File: src/rtl/reg_wb_queue.sv
// Write-back sequencer: buffers ALU and load register writes in an in-order FIFO
// and retires one entry per cycle onto the register file write port.
module reg_wb_queue #(
  parameter  int DEPTH = 4,
  parameter  int DW    = 8,
  parameter  int AW    = 2,
  localparam int CW    = $clog2(DEPTH + 1),
  localparam int NR    = 1 << AW
) (
  input  logic          clk,
  input  logic          rst_n,
  input  logic          flush,
  input  logic          alu_valid,
  output logic          alu_ready,
  input  logic [AW-1:0] alu_reg,
  input  logic [DW-1:0] alu_data,
  input  logic          mem_valid,
  output logic          mem_ready,
  input  logic [AW-1:0] mem_reg,
  input  logic [DW-1:0] mem_data,
  output logic          write_en,
  output logic [AW-1:0] write_reg,
  output logic [DW-1:0] write_data,
  output logic [NR-1:0] pending_mask,
  output logic [CW-1:0] count
);

  localparam int            PW      = $clog2(DEPTH);
  localparam logic [CW-1:0] DEPTH_C = CW'(DEPTH);

  logic [AW-1:0] fifo_reg  [DEPTH];
  logic [DW-1:0] fifo_data [DEPTH];
  logic [PW-1:0] rd_ptr, wr_ptr, off;
  logic [CW-1:0] free;
  logic          mem_push, alu_push, pop;

  // Readys look only at the occupancy at cycle start; a pop this edge gives no credit.
  always_comb begin
    free      = DEPTH_C - count;
    mem_ready = (free >= CW'(1)) && !flush && rst_n;
    alu_ready = (mem_valid ? (free >= CW'(2)) : (free >= CW'(1))) && !flush && rst_n;
    mem_push  = mem_valid && mem_ready;
    alu_push  = alu_valid && alu_ready;
    pop       = (count != '0);
  end

  // The load entry takes the older slot when both sides push together.
  always_ff @(posedge clk) begin
    if (mem_push) begin
      fifo_reg[wr_ptr]  <= mem_reg;
      fifo_data[wr_ptr] <= mem_data;
    end
    if (alu_push) begin
      fifo_reg[wr_ptr + PW'(mem_push)]  <= alu_reg;
      fifo_data[wr_ptr + PW'(mem_push)] <= alu_data;
    end
  end

  always_ff @(posedge clk) begin
    if (!rst_n) begin
      count      <= '0;
      rd_ptr     <= '0;
      wr_ptr     <= '0;
      write_en   <= 1'b0;
      write_reg  <= '0;
      write_data <= '0;
    end else if (flush) begin
      count    <= '0;
      rd_ptr   <= '0;
      wr_ptr   <= '0;
      write_en <= 1'b0;
    end else begin
      if (pop) begin
        write_en   <= 1'b1;
        write_reg  <= fifo_reg[rd_ptr];
        write_data <= fifo_data[rd_ptr];
        rd_ptr     <= rd_ptr + PW'(1);
      end else begin
        write_en <= 1'b0;
      end
      wr_ptr <= wr_ptr + PW'(mem_push) + PW'(alu_push);
      count  <= count + CW'(mem_push) + CW'(alu_push) - CW'(pop);
    end
  end

  // An entry is live when its distance from the read pointer is below the occupancy.
  always_comb begin
    pending_mask = '0;
    off          = '0;
    for (int unsigned i = 0; i < DEPTH; i++) begin
      off = PW'(i) - rd_ptr;
      if (CW'(off) < count) pending_mask[fifo_reg[i]] = 1'b1;
    end
    if (write_en) pending_mask[write_reg] = 1'b1;
    if (!rst_n) pending_mask = '0;
  end

endmodule

File: config.mk
export PLATFORM = asap7
export DESIGN_NAME = reg_wb_queue
export DESIGN_NICKNAME = d
export VERILOG_FILES = /design/src/rtl/reg_wb_queue.sv
export SDC_FILE = /design/constraint.sdc
export NUM_CORES = 1
export LEC_CHECK = 0
export BUFFER_PORTS_ARGS = -buffer_cell BUFx3_ASAP7_75t_R
export CORE_MARGIN = 2.5
export CORE_UTILIZATION = 43
export CORNER = WC
export DETAILED_ROUTE_END_ITERATION = 8
export PLACE_DENSITY = 0.64
export SYNTH_ARGS = -nofsm -noshare
export SYNTH_HDL_FRONTEND = slang
export SYNTH_SLANG_ARGS = --single-unit
File: constraint.sdc
# times in ps, capacitances in fF
create_clock -name clk -period 1670 [get_ports clk]
set_input_delay 167 -clock clk [delete_from_list [all_inputs] [get_ports clk]]
set_output_delay 167 -clock clk [all_outputs]
set_load 1 [all_outputs]
### Word-level counts from Yosys, hierarchy flattened

Memory sizes are Yosys's and may differ from the RTL's. A register that Yosys moved wholly into a read port is not among the register bits.
Cells that the tools add are included.

* $add $sub $neg: 11
* multipliers: 0
* div/mod/pow operators: 0
* order comparisons: 16
* eq/ne operators: 0
* shifts and indexed selects: 0
* mux-type cells: 22
* bitwise operators: 6
* reduce and logical (&&, ||, !) cells: 17

Operators by type and width (number)
* 2-to-1 mux 4 bit: 6
* OR 4 bit: 4
* < comparator 2 x 3 -> 1 bit (second input constant): 5
* < comparator 2 x 3 -> 1 bit: 4
* logical AND 1 bit: 11
* 2-to-1 mux 1 bit: 11
* demux 1 bit (select 2 bit): 5
* >= comparator 2 x 1 -> 1 bit (second input constant): 5
* adder 3 x 1 -> 3 bit: 2
* adder 2 x 1 -> 2 bit: 2
* subtractor 1 x 2 -> 2 bit (first input constant): 2
* subtractor 2 bit (first input constant): 2
* >= comparator 3 x 1 -> 1 bit (second input constant): 1
* >= comparator 3 x 2 -> 1 bit (second input constant): 1
* logical NOT 1 bit: 3
* nonzero test 3 bit: 1
* subtractor 3 x 1 -> 3 bit: 1
* subtractor 3 bit (first input constant): 1
* adder 2 x 1 -> 2 bit (second input constant): 1
* inverter 1 bit: 2
* AND reduction 2 bit: 1
* OR reduction 2 bit: 1

* flip-flop bits (word level): 8
* bits in latches: 0
* memory bits (writable): 40
* ROM bits: 0
* input port bits: 25
* output and inout bits: 20
* word-level logic and storage cells: 78
* memories: 2

Memory list
* fifo_data: depth 4, width 8, read ports 1, clocked after Yosys merged registers in 1, write ports 2, RTL line 32 `logic [DW-1:0] fifo_data [DEPTH];`
* fifo_reg: depth 4, width 2, read ports 5, clocked after Yosys merged registers in 1, write ports 2, RTL line 31 `logic [AW-1:0] fifo_reg [DEPTH];`

### Depth between registers and ports, before layout

Gate-level depths: netlist (run 1).

* depth after elaboration: 14
* mapped depth: 13
* mapped depth without buffers: 10

### Worst setup path after synthesis (run 1)

Ideal clock, no wire load.

* kind: in2reg
* start point: input port flush
* end point: register count[2]
* setup time: 30.0 ps
* arrival time: 604.6 ps
* data required time: 1640.0 ps
* path slack: 1035.4 ps
* stages on the path: 12
* buffers on the path: 2
* cells stage by stage: INVx1 OA211x2 BUFx6f BUFx6f AND2x2 XNOR2x2 FAx1 INVx1 FAx1 XNOR2x2 XNOR2x2 NOR2x1

* word-level cells in the longest chain between the ends: 7
* elaborated cells between the ends (all ways): 11
* those cells by class: add/sub (3); reduce/logical (8)

RTL lines
* start, declared: RTL line 12 `input logic flush,`
* logical NOT 1 bit: RTL line 40 `mem_ready = (free >= CW'(1)) && !flush && rst_n;`
* logical AND 1 bit (2 in series): RTL line 40
* named net mem_ready: RTL line 18 `output logic mem_ready,`
* logical AND 1 bit: RTL line 42 `mem_push = mem_valid && mem_ready;`
* adder 3 x 1 -> 3 bit (2 in series): RTL line 82 `count <= count + CW'(mem_push) + CW'(alu_push) - CW'(pop);`
* subtractor 3 x 1 -> 3 bit: RTL line 82
* end signal, assigned: RTL line 82
* end, declared: RTL line 25 `output logic [CW-1:0] count`

The timed path passes the listed nets, and every way through them passes these cells.
A chain may end at the register's enable or synchronous reset.

### Worst setup path after layout (run 1)

* start point: register rd_ptr[0]
* end point: output port pending_mask[2]

* word-level cells in the longest chain between the ends: 12
* elaborated cells between the ends (all ways): 18
* those cells by class: add/sub (4); order compare (4); mux (6); bitwise (4)

RTL lines
* start, declared: RTL line 33 `logic [PW-1:0] rd_ptr, wr_ptr, off;`
* start signal, assigned: RTL line 77 `rd_ptr <= rd_ptr + PW'(1);`
* subtractor 1 x 2 -> 2 bit: RTL line 91 `off = PW'(i) - rd_ptr;`
* < comparator 2 x 3 -> 1 bit: RTL line 92 `if (CW'(off) < count) pending_mask[fifo_reg[i]] = 1'b1;`
* 2-to-1 mux 4 bit: RTL line 92
* OR 4 bit (no source line)
* 2-to-1 mux 4 bit: RTL line 92
* OR 4 bit (no source line)
* 2-to-1 mux 4 bit: RTL line 92
* OR 4 bit (no source line)
* 2-to-1 mux 4 bit (*): RTL line 92
* OR 4 bit (no source line)
* 2-to-1 mux 4 bit (*): RTL line 94 `if (write_en) pending_mask[write_reg] = 1'b1;`
* 2-to-1 mux 4 bit (*): RTL line 95 `if (!rst_n) pending_mask = '0;`
* end, declared: RTL line 24 `output logic [NR-1:0] pending_mask,`

Mark *: on every way between the ends. The rest lies on a longest branch, timed or not.

==> impl_results.md, run 1 <==
- Routed Antenna Nets: 0
- Hold Vio Cnt, Final: 0
- Largest register FFs: 32
- Worst relative slew slack: 0.192
- Number of max-slew violations in the final report: 0
- TritonCTS Buffers: 9
- Hold buffers post-CTS: 0
- Yosys warnings: 1
- Largest family of logic cells by synthesized area: compound AO/OA/AOI/OAI gates
- Hold Path Origin: fifo_data[1][2]$_DFFE_PP_
- DP Cell Count: 502
- DP Worst Slack: around 900 ps
- Hold depth: 2
- Die footprint: between 200 and 300 um^2
- Initial core utilization: 0.446
- Status: completed
- CTS tree: done
- Vias per inst: roughly 7.2
- Seq/Total Area, Yosys: 0.335
- Post-DP HPWL: 849 um
- Core Area: 113 um^2
- Net Count, Synth: roughly 440
- Row count: 39
- Final wirelength: 1080 um
- DP Area: 53.7 um^2
- Tcrit/Tclk final: 0.437
- Worst clock skew: 5.48 ps
- I/O Buffers: 44
- Routed length per instance: ~2.1 um
- Post-layout instance count excluding filler cells: 518
- CTS resizes: 0
- GRT Overall Usage: 0.0530
- Cell Pwr Density: 2880 nW/um^2
- Synth area leader: DFFHQNx1
- Finished Cell Area: 55.4 um^2
- Crit path launch: rd_ptr[0]$_SDFFE_PP0P_
- Final TNS setup: 0 ps
- Unrepaired setup endpoints after global routing: no
- Leakage: 691 nW
- CTS Buffer Depth: 2
- Netlist cell types: 32
- R2r startpoint: count[1]$_SDFF_PP0_
- Worst-Skew Late Latency: between 80 and 90 ps
- IO Pins: 45
- Compound-Gate Fraction of Synth Area: 0.296
- Maximum number of pins on one net before global-route repair: 43
- Fillers: 623
- CP max stage cell: BUFx2
- Fin nets: 464
- Worst setup EP type: output port
- First-pass GRT wire length: 1710 um
- Antenna Cells: 0
- Mapped Area: approximately 50 um^2
- Mean Syn Cell Area: 0.122 um^2
- Initial DRC Count: 93
- CP required: ~1500 ps
- Ranking of synthesized cells by area: DFFHQNx1 33%, OA211x2 7.6%, NAND2x1 6.1%
- Post-synthesis xor/xnor area fraction: 0.0159
- Critical Path Max Stage Delay: approximately 120 ps
- Top cell type's share of synthesized area: 0.335
- DRC: 0
- CTS sink cnt: 58
- Adder-cell share of the synthesized area: 0.0162
- Vias in the first global route: about 3300
- Die X: 15.8 um
- Post-Synthesis Cells: 415
- Area grow syn2layout: 9.64%
- Post-Route Utilization: 0.489
- Min Hold Slack: slightly below 100 ps
- CP Class: flop to output port
- Total grt overflow: 0
- Slew @ Worst Pin: roughly 260 ps
- Final Power: roughly 0.16 mW
- Startpoint types: flop
- GP Congestion: ~0.54
- Worst reg2reg path depth: 7
- Maximum clock rate: 1.37 GHz
- Layout cell share with drive strength beyond 1: 0.377
- #FFs+latches synth: between 50 and 60
- Total number of vias: 3755
- Pre-antenna DRT Iters: 6
- MaxCap Viol Count: 0
- Data arrival, critical path: 563 ps
- Most Frequent Cell on Critical Path: OA21x2
- Die Span Y: 15.8 um
- CTS Root Buffer Type: BUFx4
- Maximum VDD drop: 1080 uV
- Hold Crit Class: flop to flop
- Setup violations, final: 0
- Clock transition at path regs: approximately 33 ps
- H-tree Lvls: 3
- Worst-path cell chain: BUFx2, OA21x2, AO21x1, AO32x1, OA21x2, BUFx3
- Crit-path max FO: between 40 and 50
- Final WS setup: 940 ps
- Simple-Gate Fraction of Synth Area: 0.220
- Tmin final: 730 ps
- Setup bufs post-CTS: 0
==> kinds of logic after synthesis <==
logic type | count (synthesis)
XOR/XNOR | 5
AO/OA/AOI/OAI | 131
buffers and inverters | 100
flip-flops | 58
AND/OR/NAND/NOR | 117
adder cells (fa/ha/maj) | 4
==> cells in the mapped netlist <==
| cell type | n |
|---|---|
| AND5x2 | 1 |
| OA21x2 | 16 |
| BUFx2 | 29 |
| AOI211x1 | 1 |
| AND2x2 | 20 |
| AND4x1 | 7 |
| AO31x2 | 1 |
| OR3x1 | 14 |
| AO221x1 | 4 |
| BUFx4f | 1 |
| XNOR2x2 | 5 |
| AO221x2 | 10 |
| AO32x1 | 18 |
| OR2x2 | 2 |
| AND3x1 | 14 |
| NAND3x1 | 1 |
| DFFHQNx1 | 58 |
| INVx1 | 62 |
| NAND2x1 | 35 |
| NOR2x1 | 9 |
| NAND2x2 | 4 |
| OA211x2 | 33 |
| OAI21x1 | 2 |
| AOI21x1 | 3 |
| BUFx3 | 4 |
| AND3x2 | 1 |
| BUFx6f | 4 |
| AND4x2 | 8 |
| OR4x2 | 1 |
| FAx1 | 4 |
| AO22x1 | 10 |
| AO21x1 | 33 |
==> path summary, 6_finish.rpt <==
check                              end  slack, ps
max reg2reg  fifo_data[3][6]$_DFFE_PP_        947
min reg2reg  fifo_data[1][2]$_DFFE_PP_         98
max                    pending_mask[2]        940
min          fifo_data[1][2]$_DFFE_PP_         98
==> cell usage in the layout (no fill, tap or decap) <==
cell type / instances
INVx1: 62
DFFHQNx1: 57
BUFx3: 44
NAND2x1: 35
OA211x2: 33
AO21x1: 33
AND2x2: 20
AO32x1: 18
OA21x2: 16
AND3x1: 14
OR3x1: 14
AO221x2: 10
AO22x1: 10
NOR2x1: 9
BUFx4: 9
AND4x2: 8
AND4x1: 7
XNOR2x2: 5
NAND2x2: 4
AO221x1: 4
FAx1: 4
BUFx2: 4
AOI21x1: 3
OR2x2: 2
OAI21x1: 2
BUFx4f: 2
INVx3: 2
AND3x2: 1
AO31x2: 1
NAND3x1: 1
AND5x2: 1
AOI211x1: 1
OR4x2: 1
INVx5: 1
BUFx10: 1
DFFHQNx2: 1
==> power by group <==
group	leakage (nW)	internal (mW)	total [mW]	switching, mW
Clock	27.7	0.0124	0.0248	0.0124
Sequential	165	0.0561	0.0665	0.0102
Combinational	498	0.0384	0.0683	0.0294
Total	691	0.107	0.160	0.0520
==> layer usage <==
layer,routed length (um),track usage
M6,0,0
M5,35,0.0178
M3,426,0.0817
M7,0,0
M2,481,0.135
M4,137,0.0279
==> cell type report <==
class                   instances  area (um^2)  area share
clock buffers                  13         1.43      0.0258
clock inverters                 3        0.248     0.00448
inverters                      62         2.71      0.0490
multi-input cells             257         27.7       0.500
flip-flops and latches         58         16.9       0.306
well taps                      78         2.27      0.0411
repair buffers                 47         4.07      0.0735
==> critical path: cells and delay by family (launching register included) <==
kind | cells | cell delay (ps)
buf+inv | 2 | 148
compound gates | 4 | 205
flops | 1 | 118
(Power assumes the default switching activity.)
==> run 2: changes to the inputs <==
- clock period: 1670 -> 750 ps (I/O delays scaled with it)
==> run 2 against run 1 <==
First-iteration DRC count shrank 14%. Count of clock-buffer cells in the layout grew 2. Die area is the same. Total power grew 130%. Register-to-register slack lost 840 ps. Flip-flop and latch count is the same. Critical path type is now flop to flop. Critical endpoint is now fifo_data[3][4]$_DFFE_PP_. Clock power grew to 2.6 times the previous value.
==> impl_results.md, run 2 (synthesis results as in run 1) <==
- Layout cell share with drive strength beyond 1: 0.376 (-0.00142)
- MaxCap Viol Count: 0 (unchanged)
- GRT Overall Usage: 0.0523 (-0.000668)
- Routed length per instance: 2.12 um (+1.6%)
- Pre-antenna DRT Iters: 4 (-2)
- Post-Route Utilization: 0.492 (+0.00232)
- TritonCTS Buffers: 9 (unchanged)
- Crit-path max FO: 23 (-45%)
- Largest register FFs: 32 (unchanged)
- Setup bufs post-CTS: 0 (unchanged)
- Initial DRC Count: 80 (-14%)
- Area grow syn2layout: 10.2%
- Worst relative slew slack: 0.395 (+0.203)
- Data arrival, critical path: 713 ps (+150 ps)
- CTS Buffer Depth: 2 (unchanged)
- Core Area: 113 um^2 (unchanged)
- Maximum clock rate: 1.55 GHz
- Commonest non-fill, non-tap cells in the layout: 62 x INVx1, 57 x DFFHQNx1, 44 x BUFx3
- GP Congestion: 0.537 (-0.32%)
- Setup violations, final: 0 (unchanged)
- Unrepaired setup endpoints after global routing: no
- Initial core utilization: 0.446 (unchanged)
- Most common cell after layout, fill and taps aside: INVx1
- Critical Path Max Stage Delay: 134 ps (+13 ps)
- Hold buffers post-CTS: 0 (unchanged)
- Total number of vias: 3740 (-0.40%)
- Final Power: 0.363 mW (+130%)
- CP Class: flop to flop
- Cell Pwr Density: 6530 nW/um^2 (+130%)
- Routed Antenna Nets: 0 (unchanged)
- Hold Vio Cnt, Final: 0 (unchanged)
- Die Span Y: 15.8 um (unchanged)
- Vias in the first global route: 3254 (-0.25%)
- Worst reg2reg path depth: 7 (unchanged)
- CP required: 820 ps (-683 ps)
- Final TNS setup: 0 ps (unchanged)
- Status: completed
- CTS tree: done
- H-tree Lvls: 3 (unchanged)
- IO Pins: 45 (unchanged)
- Worst-Skew Late Latency: 90 ps (about the same)
- Antenna Cells: 0 (unchanged)
- Die X: 15.8 um (unchanged)
- Startpoint types: flop
- CTS Root Buffer Type: BUFx4
- Die footprint: 251 um^2 (unchanged)
- Row count: 39 (unchanged)
- Maximum VDD drop: 2550 uV (+140%)
- Leakage: 698 nW (+1.0%)
- Maximum number of pins on one net before global-route repair: 26 (-40%)
- Post-DP HPWL: 848 um (-0.16%)
- CP max stage cell: DFFHQNx1
- Clock transition at path regs: 30 ps (-2 ps)
- Tcrit/Tclk final: 0.858
- I/O Buffers: 44 (unchanged)
- CTS sink cnt: 58 (unchanged)
- First-pass GRT wire length: 1690 um (-1.2%)
- Hold Crit Class: input port to flop
- Final wirelength: 1100 um (+1.4%)
- DRC: 0 (unchanged)
- Tmin final: between 600 and 700 ps
- Worst clock skew: 5.27 ps (-0.209 ps)
- Worst reg2reg setup slack: 107 ps (-840 ps)
- Number of max-slew violations in the final report: 0 (unchanged)
- Hold depth: 3 (+1)
- Slew @ Worst Pin: 193 ps (-65.0 ps)
- CTS resizes: 0 (unchanged)
- Worst setup EP type: flop
- Fin nets: 464 (unchanged)
- Vias per inst: 7.23 (-0.21%)
- Total grt overflow: 0 (unchanged)
- Worst-path cell chain: NAND2x2, OA211x2, AND3x1, FAx1, INVx1, AND2x2, AO221x2
## run 2: final cells by class
class | count | area (um^2)
Tap cell | 78 | 2.27
Clock buffer | 15 | 1.94
Fill cell | 617 | 57.5
Sequential cell | 58 | 16.9
Inverter | 62 | 2.71
Multi-Input combinational cell | 257 | 27.7
Timing Repair Buffer | 47 | 4.07
## run 2: per-stage QoR
step	hold slack, ps	instance area [um^2]	cells	worst slack (ps)
finish	27.6	55.6	517	107
global route	23.6	55.6	517	81.1
CTS	24.8	55.6	517	111
detailed placement	97.8	53.7	502	115
global placement	98.0	53.7	502	128
floorplan	94.9	50.5	415	154
## run 2: worst paths after layout
kind	start	to
setup reg to reg	count[1]$_SDFF_PP0_	fifo_data[3][4]$_DFFE_PP_
hold reg to reg	fifo_data[1][2]$_DFFE_PP_	fifo_data[1][2]$_DFFE_PP_
setup / recovery	count[1]$_SDFF_PP0_	fifo_data[3][4]$_DFFE_PP_
hold / removal	flush	rd_ptr[1]$_SDFFE_PP0P_
## run 2: per-layer routing
metal  wire [um]  track usage  part of all wire
M7             0            0                 0
M6             0            0                 0
M5            38       0.0198             0.035
M4           160       0.0265              0.15
M3           425       0.0798              0.39
M2           472        0.133              0.43
## run 2: worst max-delay path: cells and delay by family (launching register included)
kind	cells	cell delay, ps
AO/OA/AOI/OAI	2	138
adder cells (fa/ha/maj)	1	53
buffers and inverters	1	104
flip-flops	1	134
AND/OR/NAND/NOR	3	188
## run 2: report_power, final
group          internal (mW)  switching (mW)  total [mW]
Combinational         0.0850          0.0633       0.149
Sequential             0.125          0.0250       0.150
Clock                 0.0374          0.0264      0.0639
Total                  0.248           0.115       0.363
==> run 3: changes to the inputs <==
- CTS_BUF_LIST: default -> BUFx8_ASAP7_75t_R BUFx16f_ASAP7_75t_R
==> run 3 against run 2 <==
Final area is 0.81% higher. Sequential share of layout area is 0.25 points lower. Sequential power hardly changed. Non-clock buffer count stayed put. Fmax is 0.57% higher. First-iteration DRC count is 15% higher. Via count is 1.4% lower. Die area stayed put. Clock skew is 1.6 ps lower. Global-route usage hardly changed. Highest routed layer unchanged. Combinational power hardly changed. Largest power group unchanged. Clock power is 15% higher.
==> impl_results.md, run 3 (synthesis results as in run 1) <==
- Routed length per instance: 2.11 um (-0.64%)
- Final TNS setup: 0 ps (unchanged)
- Die footprint: 251 um^2 (unchanged)
- Die Span Y: 15.8 um (unchanged)
- CTS Root Buffer Type: BUFx8
- Grt M3 use: 0.0801 (+0.000239)
- Worst relative slew slack: 0.406 (+0.0102)
- Vias in the first global route: 3262 (+0.25%)
- Maximum number of pins on one net before global-route repair: 26 (unchanged)
- Data arrival, critical path: 694 ps (-19 ps)
- Number of max-slew violations in the final report: 0 (unchanged)
- CTS sink cnt: 58 (unchanged)
- Die X: 15.8 um (unchanged)
- Most common cell after layout, fill and taps aside: INVx1
- Flop pwr share: 0.404 (-0.010)
- Startpoint types: flop
- Worst setup EP type: flop
- MaxCap Viol Count: 0 (unchanged)
- Net Sw Frac: 0.309 (-0.00674)
- Area grow syn2layout: 11.1%
- Pre-antenna DRT Iters: 4 (unchanged)
- Worst-Skew Late Latency: 74 ps (-16 ps)
- Comb power frac: 0.399 (-0.011)
- Vias per inst: 7.13 (-1.4%)
- First-pass GRT wire length: 1690 um (unchanged)
- GRT Max-Usage Layer: M2
- Total number of vias: 3688 (-1.4%)
- Maximum VDD drop: 2590 uV (+1.8%)
- Setup bufs post-CTS: 0 (unchanged)
- Core Area: 113 um^2 (unchanged)
- Clock transition at path regs: 21 ps (-10 ps)
- CP Class: flop to flop
- Power share of the clock group: 0.197 (+0.021)
- Antenna Cells: 0 (unchanged)
- H-tree Lvls: 3 (unchanged)
- CP required: 805 ps (-15 ps)
- Hold Vio Cnt, Final: 0 (unchanged)
- Setup violations, final: 0 (unchanged)
- CTS Buffer Depth: 2 (unchanged)
- Tmin final: 640 ps (-3.66 ps)
- IO Pins: 45 (unchanged)
- M2 usage: 0.133 (unchanged)
- Tcrit/Tclk final: 0.853 (-0.00487)
- GP Congestion: 0.537 (unchanged)
- Unrepaired setup endpoints after global routing: no
- GRT Overall Usage: 0.0521 (-0.000192)
- Largest register FFs: 32 (unchanged)
- Post-DP HPWL: 848 um (unchanged)
- Maximum clock rate: 1.56 GHz (+0.57%)
- Status: completed
- M4 Use GR: 0.0279 (+0.00142)
- Commonest non-fill, non-tap cells in the layout: 64 x INVx1, 57 x DFFHQNx1, 44 x BUFx3
- Crit-path max FO: 23 (unchanged)
- Internal power: 0.257 mW (+3.8%)
- Min Hold Slack: 45.2 ps (+17.6 ps)
- Final wirelength: 1090 um (-0.64%)
- CTS resizes: 0 (unchanged)
- Fin nets: 464 (unchanged)
- Total grt overflow: 0 (unchanged)
- Cell Pwr Density: 6660 nW/um^2 (+2.0%)
- Routed Antenna Nets: 0 (unchanged)
- CTS tree: done
- Initial DRC Count: 92 (+15%)
- Leakage: 708 nW (+1.5%)
- Slew @ Worst Pin: 190 ps (-3.28 ps)
- Hold Crit Class: input port to flop
- Initial core utilization: 0.446 (unchanged)
- Row count: 39 (unchanged)
- Sw Pwr: 0.115 mW (+0.62%)
- DRC: 0 (unchanged)
- TritonCTS Buffers: 9 (unchanged)
- Hold buffers post-CTS: 0 (unchanged)
- Layout cell share with drive strength beyond 1: 0.371 (-0.00456)
- Worst clock skew: 3.68 ps (-1.59 ps)
- I/O Buffers: 44 (unchanged)
-- run 3: cell count changes in the layout (fill, tap and decap cells not counted), moves of 2 or more --
cell	change
BUFx4	-9
BUFx4f	-2
BUFx2	-2
BUFx8	+11
INVx1	+2
-- run 3: power by group through the flow --
stage / sequential [mW] / combinational, mW / clock, mW
2_1_floorplan: 0.146 / 0.135 / 0
3_3_place_gp: 0.153 / 0.149 / 0
3_5_place_dp: 0.154 / 0.150 / 0
4_1_cts: 0.151 / 0.150 / 0.0743
5_1_grt: 0.153 / 0.158 / 0.0770
6_report: 0.151 / 0.149 / 0.0736
-- run 3: critical path, stage by stage, from the launching register on --
cell and delay, ps:
DFFHQNx1 131, NAND2x2 38, OA211x2 99, AND3x1 90, FAx1 54, INVx1 103
AND2x2 60, AO221x2 40
-- run 3: area by class of cell --
cell class	instances	area, um^2
fill	610	57.1
multi-input combinational	257	27.7
sequential	58	16.9
timing repair buffer	47	4.07
inverter	62	2.71
tap	78	2.27
clock buffer	12	2.25
clock inverter	3	0.146
-- run 3: per-layer routing --
metal	wire length [um]	up-vias
M3	423	218
M1	-	1483
M5	35	0
M4	157	27
M6	0	0
M7	0	-
M2	473	1960
-- run 3: path summary, 6_finish.rpt --
kind	start	end	slack [ps]	cells after the start
min reg2reg	fifo_data[1][2]$_DFFE_PP_	fifo_data[1][2]$_DFFE_PP_	98	2
max	count[1]$_SDFF_PP0_	fifo_data[3][4]$_DFFE_PP_	110	7
max reg2reg	count[1]$_SDFF_PP0_	fifo_data[3][4]$_DFFE_PP_	110	7
min	flush	rd_ptr[1]$_SDFFE_PP0P_	45	3
-- run 3: stage by stage --
| step | worst slack, ps | power (mW) | area [um^2] | cells | utilization |
|---|---|---|---|---|---|
| 6_report | 110 | 0.373 | 56.1 | 517 | 0.496 |
| 5_1_grt | 87.5 | 0.388 | 56.1 | 517 | 0.496 |
| 4_1_cts | 116 | 0.375 | 56.1 | 517 | 0.496 |
| 3_5_place_dp | 115 | 0.303 | 53.7 | 502 | 0.474 |
| 3_3_place_gp | 128 | 0.302 | 53.7 | 502 | 0.474 |
| 2_1_floorplan | 154 | 0.281 | 50.5 | 415 | - |
